### config.mk
export PLATFORM = ihp-sg13g2
export DESIGN_NAME = mm_match_ctrl
export DESIGN_NICKNAME = d
export VERILOG_FILES = /design/src/rtl/mm_match_ctrl_pkg.sv /design/src/rtl/mm_prio_enc.sv /design/src/rtl/mm_match_ctrl.sv
export SDC_FILE = /design/constraint.sdc
export NUM_CORES = 1
export LEC_CHECK = 0
export ABC_AREA = 1
export BUFFER_PORTS_ARGS = -buffer_cell sg13g2_buf_4
export CAP_MARGIN = 20
export CORE_UTILIZATION = 43
export CTS_CLUSTER_DIAMETER = 60
export DETAILED_ROUTE_END_ITERATION = 12
export PLACE_DENSITY_LB_ADDON = 0.1
export SYNTH_ARGS = -nofsm -noshare
export SYNTH_HDL_FRONTEND = slang
export SYNTH_HIERARCHICAL = 1
export SYNTH_SLANG_ARGS = --single-unit
### constraint.sdc
create_clock -name clk -period 1.09 [get_ports clk]
set_input_delay 0.109 -clock clk [delete_from_list [all_inputs] [get_ports clk]]
set_output_delay 0.109 -clock clk [all_outputs]
set_load 0.02 [all_outputs]
### src/rtl/mm_match_ctrl_pkg.sv
// mm_match_ctrl_pkg: shared widths and FSM encoding for the matching-memory controller.
package mm_match_ctrl_pkg;
   localparam int MM_KEY_W  = 28;
   localparam int MM_DATA_W = 32;
   typedef enum logic [1:0] {
      IDLE   = 2'd0,
      LOOKUP = 2'd1,
      EMIT   = 2'd2
   } mm_state_t;
endpackage

### src/rtl/mm_prio_enc.sv
// mm_prio_enc: lowest-set-bit priority encoder giving one-hot, index and any-set flag.
module mm_prio_enc #(
   parameter int W  = 8,
   parameter int IW = $clog2(W)
) (
   input  logic [W-1:0]  i_vec,
   output logic [W-1:0]  o_oh,
   output logic [IW-1:0] o_idx,
   output logic          o_any
);
   always_comb begin
      o_oh  = '0;
      o_idx = '0;
      for (int i = W - 1; i >= 0; i--) begin
         if (i_vec[i]) begin
            o_oh    = '0;
            o_oh[i] = 1'b1;
            o_idx   = IW'(i);
         end
      end
   end
   assign o_any = |i_vec;
endmodule

### src/rtl/mm_match_ctrl.sv
// mm_match_ctrl: initiator-side controller for a matching-memory cell array.
// Presents each token key to all cells; pairs on a hit, stores in the lowest free cell on a miss.
module mm_match_ctrl
   import mm_match_ctrl_pkg::*;
#(
   parameter int MM_DEPTH = 8,
   parameter int MM_IDXW  = 3
) (
   input  logic                      clk,
   input  logic                      rst,
   input  logic                      tkn_valid,
   output logic                      tkn_ready,
   input  logic [MM_KEY_W-1:0]       tkn_key,
   input  logic [MM_DATA_W-1:0]      tkn_data,
   output logic [MM_KEY_W-1:0]       mm_key,
   output logic [MM_DATA_W-1:0]      mm_data,
   output logic [MM_DEPTH-1:0]       mm_w_en,
   output logic [MM_DEPTH-1:0]       mm_valid,
   input  logic [MM_DEPTH-1:0]       mm_mtch,
   input  logic [MM_DATA_W*MM_DEPTH-1:0] mm_rd_data,
   output logic                      pr_valid,
   input  logic                      pr_ready,
   output logic [MM_KEY_W-1:0]       pr_key,
   output logic [MM_DATA_W-1:0]      pr_data_a,
   output logic [MM_DATA_W-1:0]      pr_data_b,
   output logic [MM_IDXW:0]          mm_count,
   output logic                      mm_full,
   output logic                      mm_ovf
);
   localparam logic [MM_IDXW:0] ONE  = 1;
   localparam logic [MM_IDXW:0] FULL = (MM_IDXW + 1)'(MM_DEPTH);

   mm_state_t               r_state, w_state;
   logic [MM_KEY_W-1:0]     r_key, r_pr_key;
   logic [MM_DATA_W-1:0]    r_data, r_pr_a, r_pr_b, w_sel_data;
   logic [MM_DEPTH-1:0]     r_valid, w_m_oh, w_f_oh;
   logic [MM_IDXW-1:0]      w_m_idx, w_f_idx;
   logic [MM_IDXW:0]        r_count;
   logic                    r_ovf, w_m_any, w_f_any, w_lookup;

   mm_prio_enc #(.W(MM_DEPTH), .IW(MM_IDXW)) u_match (
      .i_vec(mm_mtch), .o_oh(w_m_oh), .o_idx(w_m_idx), .o_any(w_m_any)
   );
   mm_prio_enc #(.W(MM_DEPTH), .IW(MM_IDXW)) u_free (
      .i_vec(~r_valid), .o_oh(w_f_oh), .o_idx(w_f_idx), .o_any(w_f_any)
   );

   // AND-OR mux of the winning cell's stored data
   always_comb begin
      w_sel_data = '0;
      for (int i = 0; i < MM_DEPTH; i++)
         w_sel_data = w_sel_data | (mm_rd_data[i*MM_DATA_W +: MM_DATA_W] & {MM_DATA_W{w_m_oh[i]}});
   end

   always_comb begin
      w_state   = r_state;
      tkn_ready = 1'b0;
      mm_w_en   = '0;
      case (r_state)
         IDLE: begin
            tkn_ready = 1'b1;
            if (tkn_valid) w_state = LOOKUP;
         end
         LOOKUP: begin
            w_state = w_m_any ? EMIT : IDLE;
            if (!w_m_any && !mm_full && w_f_any) mm_w_en = w_f_oh;
         end
         EMIT:    if (pr_ready) w_state = IDLE;
         default: w_state = IDLE;
      endcase
   end

   assign w_lookup  = r_state == LOOKUP;
   assign pr_valid  = r_state == EMIT;
   assign mm_full   = r_count == FULL;
   assign mm_key    = r_key;
   assign mm_data   = r_data;
   assign mm_valid  = r_valid;
   assign mm_count  = r_count;
   assign mm_ovf    = r_ovf;
   assign pr_key    = r_pr_key;
   assign pr_data_a = r_pr_a;
   assign pr_data_b = r_pr_b;

   always_ff @(posedge clk or negedge rst) begin
      if (!rst) begin
         r_state  <= IDLE;
         r_key    <= '0;
         r_data   <= '0;
         r_pr_key <= '0;
         r_pr_a   <= '0;
         r_pr_b   <= '0;
         r_valid  <= '0;
         r_count  <= '0;
         r_ovf    <= 1'b0;
      end else begin
         r_state <= w_state;
         if (tkn_ready && tkn_valid) begin
            r_key  <= tkn_key;
            r_data <= tkn_data;
         end
         if (w_lookup && w_m_any) begin
            r_pr_key          <= r_key;
            r_pr_a            <= w_sel_data;
            r_pr_b            <= r_data;
            r_valid[w_m_idx]  <= 1'b0;
            r_count           <= r_count - ONE;
         end else if (w_lookup && !mm_full && w_f_any) begin
            r_valid[w_f_idx]  <= 1'b1;
            r_count           <= r_count + ONE;
         end else if (w_lookup) begin
            r_ovf <= 1'b1;
         end
      end
   end
endmodule

# == Word level (Yosys, flattened, before mapping) ==
# Cells that the tools add are included.
# word_totals
output_inout_bits,176
input_bits,328
elab_cells,104
reg_bits,167
# classes
n_eq_ne,5
reduce_logical,16
n_bitwise,21
n_mux,47
n_addsub,2
n_lt_le_gt_ge,4
# op_table
operator,n
32-bit AND,8
32-bit bitwise OR,7
8-bit 2-to-1 mux,20
3-bit 2-to-1 mux,16
8-bit inverter,2
8-bit OR reduction,2
8-bit AND,1
1-bit logical AND,8
3-bit by 4-bit less-than comparator with 1-bit output (second input constant),2
4-bit 2-to-1 mux,2
8-bit bitwise OR,1
1-bit demux with 3-bit select,2
3-bit by 1-bit greater-or-equal comparator with 1-bit output (second input constant),2
2-bit 2-to-1 mux,3
2-bit one-hot mux with 3 select lines,1
4-bit by 1-bit adder with 4-bit output (second input constant),1
4-bit == test (second input constant),1
4-bit by 1-bit subtractor with 4-bit output (second input constant),1
1-bit 2-to-1 mux,3
3-bit AND reduction,1
2-bit by 1-bit == test with 1-bit output (second input constant),1
2-bit == test (second input constant),1
1-bit logical NOT,2
2-bit logical NOT,1
other kinds (5),6

# == Logic depth before layout (Yosys ltp) ==
# Gate-level depths: netlist (run 1).
# logic_depth
depth_word,16
depth_mapped,12
mapped_depth_nobuf,11

# == Modules after synthesis ==
# The synthesis (run 1) kept the hierarchy.
# modules_own_cells
mod,seq_area_each_um2,n_inst,cells_per_inst,area_each_um2
mm_match_ctrl,8181.1,1,977,15038.7
mm_prio_enc,0.0,2,31,237.7

# == Worst setup path before layout (run 1) ==
# Ideal clock, no wire load.
# synth_timing
path_kind,input -> register
start,in mm_mtch[3]
end,reg r_count[3] (netlist: mm_count[3])
required_time_ns,0.970
setup_ns,0.120
setup_slack_ns,-0.045
path_buffers,1
arrival_time_ns,1.014
stages,11
path_cell_list,inv_1 > nand3_1 > nand2b_1 > nand3_1 > buf_8 > xnor2_1 > nand3_1 > nand2_1 > nand2_1 > nand3_1 > nand2_1
# synth_via
elab_chain_cells,3
elab_cells_between_ends,4
classes_between,mux (1); reduce/logical (3)
# synth_rtl
element,line_no,text
"start, declared",mm_match_ctrl.sv:19,"input logic [MM_DEPTH-1:0] mm_mtch,"
8-bit OR reduction *,mm_prio_enc.sv:22,assign o_any = |i_vec;
named net w_m_any,mm_match_ctrl.sv:39,"logic r_ovf, w_m_any, w_f_any, w_lookup;"
1-bit logical AND *,mm_match_ctrl.sv:102,if (w_lookup && w_m_any) begin
4-bit 2-to-1 mux / 2-bit nonzero test (equally long branches),-,
"end signal, assigned",mm_match_ctrl.sv:107,r_count <= r_count - ONE;
"end signal, assigned",mm_match_ctrl.sv:110,r_count <= r_count + ONE;
"end, declared",mm_match_ctrl.sv:38,logic [MM_IDXW:0] r_count;
# Mark *: on every way through the listed nets, which the timed path passes. The rest lies on a longest branch.
# A chain may end at the register's enable or synchronous reset.

# == Worst setup path in the final report (run 1) ==
# layout_timing
start,reg r_valid[3] (netlist: mm_valid[3])
end,out mm_w_en[6]
# layout_via
elab_cells_between_ends,9
classes_between,mux (6); bitwise (1); reduce/logical (2)
# layout_rtl
element,line_no,text
"start, declared",mm_match_ctrl.sv:36,"logic [MM_DEPTH-1:0] r_valid, w_m_oh, w_f_oh;"
"start signal, assigned",mm_match_ctrl.sv:93,r_valid <= '0;
"start signal, assigned by index",mm_match_ctrl.sv:106,r_valid[w_m_idx] <= 1'b0;
"start signal, assigned by index",mm_match_ctrl.sv:109,r_valid[w_f_idx] <= 1'b1;
8-bit inverter,mm_match_ctrl.sv:45,".i_vec(~r_valid), .o_oh(w_f_oh), .o_idx(w_f_idx), .o_any(w_f_any)"
8-bit OR reduction,mm_prio_enc.sv:22,
named net w_f_any,mm_match_ctrl.sv:39,
1-bit logical AND,mm_match_ctrl.sv:66,if (!w_m_any && !mm_full && w_f_any) mm_w_en = w_f_oh;
8-bit 2-to-1 mux,mm_match_ctrl.sv:66,
8-bit 2-to-1 mux,mm_match_ctrl.sv:59,case (r_state)
"end, declared",mm_match_ctrl.sv:17,"output logic [MM_DEPTH-1:0] mm_w_en,"
# The timed path passes the listed nets, and every way through them passes these cells.

==> metrics.md, run 1 <==
| Metric | Value |
|---|---|
| Status | finished with violations |
| Failing checks | fanout limit, setup timing |
| CTS Buf Count | approximately 50 |
| Max-fanout violation count | 1 |
| Top FF cell, synth | dfrbpq_1 |
| Clock transition at the registers of the reported paths | ~30 ps |
| Hold Path End | pr_data_a[5] |
| # Taps | 0 |
| Clock period minus worst slack | 1400 ps |
| Number of global-route vias before repair | 10800 |
| Reg2reg setup slack | -70 ps |
| Routed wire length | between 60000 and 70000 microns |
| Worst reg2reg path endpoint | mm_valid[4] |
| Layout fillers | about 1400 |
| Nets | 2155 |
| CTS tree | done |
| Row count | 49 |
| Placed insts | between 1500 and 2000 |
| N_diodes | 0 |
| Cell at the slowest stage of the critical path | dfrbpq_1 |
| Via density | slightly below 6 |
| Die Span X | 225 microns |
| Initial Util | 0.442 |
| CP Cell Sequence | inv_2, inv_2, nand3_1, nand2b_2, nand3_1, buf_8, nor3_2, buf_4 |
| CP Launch Type | flip-flop |
| Congestion Overflow GR | 0 |
| Die Ht | around 220 microns |
| WHS | approximately 5.3 ps |
| Hold Startpoint | mm_rd_data[5] |
| Critical path class | reg -> out |
| Leak Pwr | 788 nW |
| DR WL Metal3 | about 28000 microns |
| Yosys top cell by area | dfrbpq_1 |
| HPWL Detailed | 48400 microns |
| Pwr/cell area | about 1100 nW/um^2 |
| Final Skew | 9.09 ps |
| # H-tree levels | 5 |
| Worst Path Buf+Inv | 4 |
| Share of cells above drive strength 1 | 0.379 |
| Min-delay worst type | in -> reg |
| Metal4 wire length | ~3500 microns |
| Vias | 10800 |
| WP depth | 8 |
| Maxcap violations | 0 |
| Required @ worst endpoint | between 900 and 1000 ps |
| Hold depth | 3 |
| Cell family with most CP delay | simple AND/OR/NAND/NOR gates |
| Port bufs | between 500 and 600 |
| Wire length per cell | between 30 and 40 microns |
| Setup WS pre-CTS | -318 ps |
| Global-route wire length before repair | 88700 microns |
| Syn_area_per_cell | 14.9 sq um |
| Non-Filler Instances | 1833 |
| Tcrit/Tclk final | 1.28 |
| Pre-antenna DRT Iters | 5 |
| Post-Syn Area | around 16000 sq um |
| Root buffer cell | buf_8 |
| Synth top cells by count | nand2_1 (196), inv_1 (168), dfrbpq_1 (167) |
| Max Clk Rate | between 0.7 and 0.8 GHz |
| Largest net degree at the start of global routing | 17 |
| Cells after synthesis | 1039 |
| Metal2 wire length | 30800 microns |
| Sink Count | between 150 and 200 |
| Dominant cells by area after synthesis | dfrbpq_1 (53%), nand2_1 (9.2%), o21ai_1 (6.7%) |
| Placer Congestion | roughly 0.67 |
| Worst Tran Pin Value | ~260 ps |
| CP arrival | 1290 ps |
| Crit path max fanout | 8 |
| Placeable Area | 35100 sq um |
| Worst Setup Slack, final | -308 ps |
| Synth-to-Final Area Change | 78.1% |
| Seq cells post-synth | about 170 |
| Full die area | slightly above 50000 sq um |
| Library cells used by synthesis | 29 |
| Seq/Total Area, Yosys | 0.527 |
| Final Max Slew Viols | 0 |
| Clock Latency Late Sink | roughly 370 ps |
| R2r worst-path depth | 10 |
| Max_slew headroom | 0.897 |
| # setup viols final | 21 |
| Synth top area share | 0.527 |
| I/O pin count | between 500 and 600 |
| Clock buffer depth | 3 |
| Initial antenna violation count | 0 |
| Tot GR Track Use | 0.158 |
| Synth warnings | 5 |
| RSZ-0062 raised after global routing | true |
| R2R Path Start | mm_valid[3] |
| Peak supply drop | 0.0353 V |
| Antenna viol nets, final | 0 |
| 1st-iter DRT viols | between 700 and 800 |
| Setup crit start | mm_valid[3] |
| Final hold viol count | 0 |
| Crit path largest cell delay | around 180 ps |
| Synth Net Count | ~1400 |
| Worst setup EP type | output pin |
| Dominant cell by count in the synthesized netlist | nand2_1 |
| DRC | 0 |
==> worst max-delay path by stage <==
stage	slack [ps]	end
finish	-310	mm_w_en[6]
detailed placement	-320	pr_data_a[5]
global placement	-300	pr_data_a[15]
floorplan	-40	mm_count[3]
CTS	-290	mm_w_en[2]
global route	-400	mm_w_en[6]
==> area by class of cell <==
class / count / area [sq um] / area share
Sequential cell: 167 / 8190 / 0.297
Multi-Input combinational cell: 634 / 5920 / 0.214
Clock buffer: 50 / 1510 / 0.0547
Timing Repair Buffer: 801 / 11000 / 0.397
Inverter: 174 / 998 / 0.0361
Clock inverter: 7 / 38.1 / 0.00138
==> flip-flops by register name (all words and copies together) (netlist names) <==
register   count
mm_data       32
pr_data_a     32
pr_data_b     32
mm_key        28
pr_key        28
mm_valid       8
mm_count       4
r_state        2
mm_ovf         1
==> logic make-up (layout without fill, tap and decap cells) <==
logic type / after synthesis / after routing / synth area share
compound gates: 274 / 274 / 0.185
xor+xnor: 5 / 5 / 0.00468
buf+inv: 238 / 1032 / 0.0993
flops: 167 / 167 / 0.527
mux: 10 / 10 / 0.0117
simple gates: 345 / 345 / 0.172
==> worst reg2reg max path: stages, from the launching register on <==
cell and delay [ps]:
dfrbpq_1 180, inv_2 40, inv_2 40, nand3_1 60, nand2b_2 110, buf_1 80, nand2_2 70, a21oi_2 160
buf_8 120, nand2b_2 70, o21ai_1 100
==> placed cells by master (no fill, tap or decap), types with 2 or more instances in the layout <==
master,synthesis,final
inv_4,1,2
a221oi_1,58,58
and2_1,18,18
o21ai_1,115,115
nand2b_1,9,7
buf_8,2,67
buf_4,4,519
nand2_2,2,4
a21o_1,7,7
inv_2,5,15
a21oi_1,71,70
mux2_1,10,10
xnor2_1,3,3
nand3_1,15,15
nand2b_2,1,3
a22oi_1,22,22
a21oi_2,1,2
nor2_1,74,70
nand2_1,196,194
xor2_1,2,2
nor3_1,18,8
buf_1,29,133
nand4_1,5,5
nor3_2,0,10
nor2_2,3,7
dfrbpq_1,167,161
buf_2,29,38
dlygate4sd3_1,0,76
inv_1,168,163
dfrbpq_2,0,6
buf_16,0,18
==> through the flow <==
stage	setup TNS [ps]	power, mW	util	area [sq um]
2_1_floorplan	-247	17.9	-	15600
3_3_place_gp	-21230	24.1	0.697	24500
3_5_place_dp	-23780	24.3	0.697	24500
4_1_cts	-2870	31.1	0.783	27500
5_1_grt	-4670	32.9	0.787	27600
6_report	-2990	31.7	0.787	27600
==> per-layer routing <==
layer / share of wire / vias up / track usage
Metal5: 0.0011 / - / 0.000615
Metal4: 0.056 / 2 / 0.0132
Metal3: 0.44 / 439 / 0.245
Metal2: 0.50 / 5213 / 0.390
Metal1: - / 5133 / -
==> power breakdown <==
part           switching [mW]  internal (mW)
logic                    6.13           5.56
clock network            2.11           4.38
registers                1.21           12.3
==> repair_timing <==
item,in CTS,in global routing
resized for setup,26,23
endpoints found under the hold margin,69,0
setup buffers,24,17
pin swaps,19,21
hold buffers,76,0
endpoints found under the setup margin,21,57
Power figures use the tool's default switching activity.
==> run 2: changes to the inputs <==
--- a/config.mk
+++ b/config.mk
@@ -10,2 +10,3 @@
 export CAP_MARGIN = 20
+export CORE_MARGIN = 20
 export CORE_UTILIZATION = 43
==> constraint.sdc (replaced) <==
create_clock -name clk -period 1.09 [get_ports clk]
set_input_delay 0 -clock clk [delete_from_list [all_inputs] [get_ports clk]]
set_output_delay 0 -clock clk [all_outputs]
set_load 0.02 [all_outputs]
==> metrics.md, run 2 (synthesized netlist as in run 1, its figures left out) <==
| Metric | Value |
|---|---|
| Status | finished with violations |
| Failing checks | fanout limit, setup timing |
| Tot GR Track Use | 0.191 |
| CP Launch Type | flip-flop |
| Vias | about 14000 |
| Tcrit/Tclk final | 1.39 |
| I/O pin count | 504 |
| Setup WS pre-CTS | -308 ps |
| N_diodes | 0 |
| Worst Path Buf+Inv | 4 |
| Pre-antenna DRT Iters | 5 |
| Post-Route Utilization | 0.877 |
| Global-route wire length before repair | 109000 microns |
| Number of global-route vias before repair | approximately 13000 |
| Die Span X | roughly 230 microns |
| Share of cells above drive strength 1 | 0.360 |
| Leak Pwr | around 710 nW |
| CTS Buf Count | just under 50 |
| Final Max Slew Viols | 0 |
| Antenna viol nets, final | 0 |
| GRT Metal2 Usage | 0.467 |
| Design area | roughly 31000 sq um |
| Required @ worst endpoint | 1090 ps |
| Cell at the slowest stage of the critical path | dfrbpq_2 |
| Critical path class | reg -> out |
| Pwr/cell area | roughly 1100 nW/um^2 |
| Max_slew headroom | 0.886 |
| Via density | ~6.7 |
| DRC | 0 |
| Placed inst area | 24500 sq um |
| Setup crit start | mm_valid[0] |
| # Taps | 0 |
| Largest net degree at the start of global routing | 17 |
| Most common cell on crit path | buf_4 |
| Busiest layer in global routing | Metal2 |
| Worst Setup Slack, final | -421 ps |
| Cell family with most CP delay | simple AND/OR/NAND/NOR gates |
| Non-Filler Instances | 2019 |
| Final hold viol count | 0 |
| Wire length per cell | 42.5 microns |
| Metal3 GRT Util | 0.269 |
| R2R Path Start | mm_valid[0] |
| Clock period minus worst slack | roughly 1500 ps |
| Clock transition at the registers of the reported paths | around 30 ps |
| Full die area | ~53000 sq um |
| Worst setup EP type | output pin |
| CTS tree | done |
| CP Cell Sequence | inv_4, nor2_2, nand3_1, buf_4, nor2b_2, inv_1, nor3_1, buf_4 |
| Row count | 49 |
| WHS | approximately 18 ps |
| Port bufs | 503 |
| Max-fanout violation count | 1 |
| Setup total negative slack | -6860 ps |
| Peak supply drop | 0.0272 V |
| Placed insts | ~1700 |
| Min-delay worst type | in -> reg |
| Max Clk Rate | roughly 0.66 GHz |
| Synth-to-Final Area Change | 98.6% |
| Die Ht | between 200 and 250 microns |
| Congestion Overflow GR | 0 |
| 1st-iter DRT viols | about 1800 |
| Maxcap violations | 0 |
| CP arrival | 1510 ps |
| # setup viols final | 37 |
| Worst Tran Pin Value | between 200 and 300 ps |
| Sink Count | 167 |
| HPWL Detailed | 50300 microns |
| Initial antenna violation count | 0 |
| RSZ-0062 raised after global routing | true |
| Clock buffer depth | 3 |
| Hold Startpoint | mm_rd_data[76] |
| Crit path max fanout | 5 |
| # H-tree levels | 5 |
| Placer Congestion | about 0.60 |
| Root buffer cell | buf_8 |
| Clock Latency Late Sink | roughly 380 ps |
| Routed wire length | 85700 microns |
| Initial Util | 0.442 |
| Commonest cells after routing, fill and taps aside | buf_4 (517), dlygate4sd3_1 (249), nand2_1 (192) |
| GR Layer Usage Metal4 | 0.0513 |
| Crit path largest cell delay | 210 ps |
| Overall power | roughly 33 mW |
| Placeable Area | 35100 sq um |
| Commonest non-fill, non-tap cell in the layout | buf_4 |
| Nets | between 2000 and 2500 |
| Final Skew | around 8.6 ps |
## run 2: timing repair
item / in CTS / in global routing
setup endpoints to repair: 26 / 84
pin swaps: 13 / 29
hold buffers: 249 / 0
resized for setup: 25 / 83
setup buffers: 15 / 25
endpoints found under the hold margin: 94 / 0
## run 2: worst reg2reg max path, stage delays in order, from the launching register on
cell,delay (ps)
dfrbpq_2,210
inv_4,40
nor2_2,80
nand3_1,190
buf_4,160
buf_8,80
nor2_2,120
nand3_1,180
o21ai_1,200
## run 2: metal layers
metal   wire length [microns]  share of wire
Metal2                  37000           0.43
Metal3                  33400           0.39
Metal4                  13800           0.16
Metal5                   1500          0.017
## run 2: area by class of cell
class | count | area [sq um]
inverters | 174 | 1010
flip-flops and latches | 167 | 8200
fillers | 859 | 4310
clock buffers | 49 | 1500
clock inverters | 7 | 38.1
multi-input cells | 634 | 5970
repair buffers | 988 | 14100
## run 2: where the power goes
part           switching [mW]  total, mW  internal [mW]
clock                    2.20       6.57           4.37
combinational            7.01       13.2           6.19
sequential               1.33       13.6           12.3
total                    10.5       33.4           22.9
## run 2: final timing paths
kind / cells past startpoint / slack, ps / end
max: 8 / -420 / mm_w_en[6]
min in group asynchronous: 3 / 340 / pr_data_a[23]
min reg2reg: 2 / 290 / pr_data_b[6]
max in group asynchronous: 5 / 250 / pr_data_b[9]
min: 6 / 20 / pr_data_a[12]
max reg2reg: 8 / -310 / mm_valid[4]
==> run 3: changes to the inputs <==
- CTS_CLUSTER_DIAMETER: 60 -> 200
- SYNTH_HIERARCHICAL: 1 -> not set
==> metrics.md, run 3 <==
| Metric | Value |
|---|---|
| Final hold viol count | 0 |
| R2r worst-path depth | 12 |
| Congestion Overflow GR | 0 |
| Worst setup EP type | output pin |
| Synth top area share | 0.502 |
| Required @ worst endpoint | around 1100 ps |
| Largest family of logic cells by synthesized area | simple AND/OR/NAND/NOR gates |
| Initial Util | 0.444 |
| Global-route wire length before repair | between 100000 and 150000 microns |
| Full die area | around 55000 sq um |
| Sink Count | ~170 |
| Largest net degree at the start of global routing | 17 |
| Clock transition at the registers of the reported paths | around 30 ps |
| Logic pwr share | 0.415 |
| Reg2reg setup slack | -290 ps |
| I/O pin count | a little over 500 |
| N_diodes | 0 |
| Hold depth | 6 |
| Hold Startpoint | mm_rd_data[234] |
| R2R Path Start | r_state[0] |
| WHS | 25.1 ps |
| Seq/Total Area, Yosys | 0.502 |
| GRT Metal2 Usage | 0.438 |
| Critical path class | reg -> out |
| Worst Tran Pin Value | 289 ps |
| Yosys top cell by area | dfrbpq_1 |
| Post-Syn Area | roughly 16000 sq um |
| # setup viols final | 111 |
| Xor/xnor share of the synthesized area | 0.00178 |
| Top FF cell, synth | dfrbpq_1 |
| Layout fillers | 933 |
| Commonest cells after routing, fill and taps aside | buf_4 (511), dlygate4sd3_1 (241), nand2_1 (197) |
| HPWL Detailed | just over 50000 microns |
| 1st-iter DRT viols | 1524 |
| Tcrit/Tclk final | 1.30 |
| DRC | 0 |
| Metal3 GRT Util | 0.251 |
| Routed wire length | approximately 84000 microns |
| # H-tree levels | 5 |
| CTS Buf Count | between 40 and 50 |
| Nets | around 2400 |
| Busiest layer in global routing | Metal2 |
| Row count | 50 |
| Int Pwr | roughly 24 mW |
| # Taps | 0 |
| Final Max Slew Viols | 0 |
| Compound-Gate Fraction of Synth Area | 0.0672 |
| Clock Latency Late Sink | between 300 and 400 ps |
| Sw frac | 0.305 |
| Dominant cell by count in the synthesized netlist | nand2_1 |
| Leak Pwr | around 730 nW |
| Synth warnings | 1 |
| Final Skew | 9.19 ps |
| Overall power | around 35 mW |
| Mux share of post-synthesis cell area | 0.0690 |
| Synth-to-Final Area Change | 100% |
| Commonest non-fill, non-tap cell in the layout | buf_4 |
| RSZ-0062 raised after global routing | true |
| Seq cells post-synth | 167 |
| Max_slew headroom | 0.885 |
| Max-fanout violation count | 1 |
| CP arrival | ~1400 ps |
| Placer Congestion | ~0.62 |
| Maxcap violations | 0 |
| Tot GR Track Use | 0.176 |
| Dominant cells by area after synthesis | dfrbpq_1 (50%), nand2_1 (9.9%), nor2_1 (7.3%) |
| Syn_area_per_cell | approximately 15 sq um |
| Status | finished with violations |
| Initial antenna violation count | 0 |
| Clk pwr share | 0.192 |
| Peak supply drop | between 0.015 and 0.02 V |
| Synth top cells by count | nand2_1 (222), dfrbpq_1 (167), nor2_1 (163) |
| Seq pwr share | 0.393 |
| Pwr/cell area | roughly 1100 nW/um^2 |
| Pre-antenna DRT Iters | 5 |
| Design area | approximately 33000 sq um |
| Die Ht | roughly 230 microns |
| Vias | around 13000 |
| Psw | about 11 mW |
| Setup total negative slack | -14210 ps |
| Synth Net Count | around 1400 |
| Clock buffer depth | 3 |
| Number of global-route vias before repair | about 12000 |
| Worst reg2reg path endpoint | pr_data_a[24] |
| Placeable Area | around 37000 sq um |
| Root buffer cell | buf_8 |
| Cells after synthesis | 1065 |
| Library cells used by synthesis | 28 |
| Worst Setup Slack, final | -323 ps |
| Crit path max fanout | 5 |
| Simple-gate share of the synthesized area | 0.290 |
| GR Layer Usage Metal4 | 0.0341 |
| Share of cells above drive strength 1 | 0.418 |
| Wire length per cell | around 40 microns |
| Antenna viol nets, final | 0 |
| Min-delay worst type | in -> reg |
| CP Launch Type | flip-flop |
| CTS tree | done |
| Max Clk Rate | roughly 0.71 GHz |
| Hold Path End | pr_data_a[10] |
| Failing checks | fanout limit, setup timing |
| Clock period minus worst slack | approximately 1400 ps |
| Die Span X | between 200 and 250 microns |
| Port bufs | around 500 |
| Via density | between 6 and 7 |
| Placed inst area | approximately 25000 sq um |
-- run 3: changes by cell type after synthesis, sizes merged, moves of 18 or more --
cell    change
nand2      +47
o21ai      -98
mux2       +52
inv       -108
a221oi     -58
nor2      +102
and2       -18
nand3      +92
nor2b      +29
-- run 3: final cells by class --
class                      instances  area (sq um)  area share
timing repair buffer             997         15100       0.460
sequential                       167          8200       0.251
clock buffer                      49          1500      0.0460
multi-input combinational        768          7510       0.230
inverter                          66           388      0.0119
clock inverter                     7          38.1     0.00117
-- run 3: how the worst max path moves through the flow --
stage / from / endpoint / slack [ps] / depth (start not counted)
after CTS: r_state[0] / mm_w_en[2] / -280 / 9
after global placement: mm_mtch[7] / pr_data_a[6] / -140 / 14
final: mm_valid[6] / mm_w_en[2] / -320 / 8
after global routing: mm_valid[6] / mm_w_en[2] / -420 / 8
after floorplan: mm_valid[0] / mm_w_en[6] / -30 / 8
after detailed placement: mm_mtch[7] / pr_data_a[6] / -170 / 14
-- run 3: routing by layer --
metal	part of all wire	routed length [microns]
Metal2	0.48	39900
Metal3	0.39	32600
Metal5	0.011	930
Metal4	0.13	10600
-- run 3: cell families (layout without fill, tap and decap cells) --
group                     Yosys count  count (layout)
xor gates and xnor gates            2               2
buffers and inverters             130            1119
muxes                              62              62
AOI/OAI and AO/OA                 118             118
and+or+nand+nor                   586             586
DFF                               167             167
-- run 3: metrics by stage --
step	instances	setup WS, ps	util
finish	2054	-323	0.890
detailed placement	1706	-169	0.682
global placement	1706	-142	0.682
floorplan	1065	-34.6	-
global route	2054	-422	0.890
CTS	2032	-284	0.855
-- run 3: timing repair --
item	4_1_cts	5_1_grt
hold buffers	241	0
gates resized for setup	94	168
endpoints found under the setup margin	98	155
setup buffers	38	43
endpoints found under the hold margin	101	0
pin swaps	49	56
-- run 3: worst max-delay path, stage by stage (launching register included) --
cell and delay [ps]:
dfrbpq_1 190, and3_1 110, nand3_1 70, nand2_2 70, nor3_2 170, nand3_1 160
buf_2 130, nor2_2 60, buf_8 90
-- run 3: power groups by stage --
stage               Clock [mW]  Sequential (mW)  Combinational (mW)
finish                    6.67             13.6                14.4
detailed placement           0             13.3                10.7
CTS                       6.57             13.3                12.1
global route              6.93             13.8                15.0
floorplan                    0             14.6                3.22
global placement             0             13.2                10.5
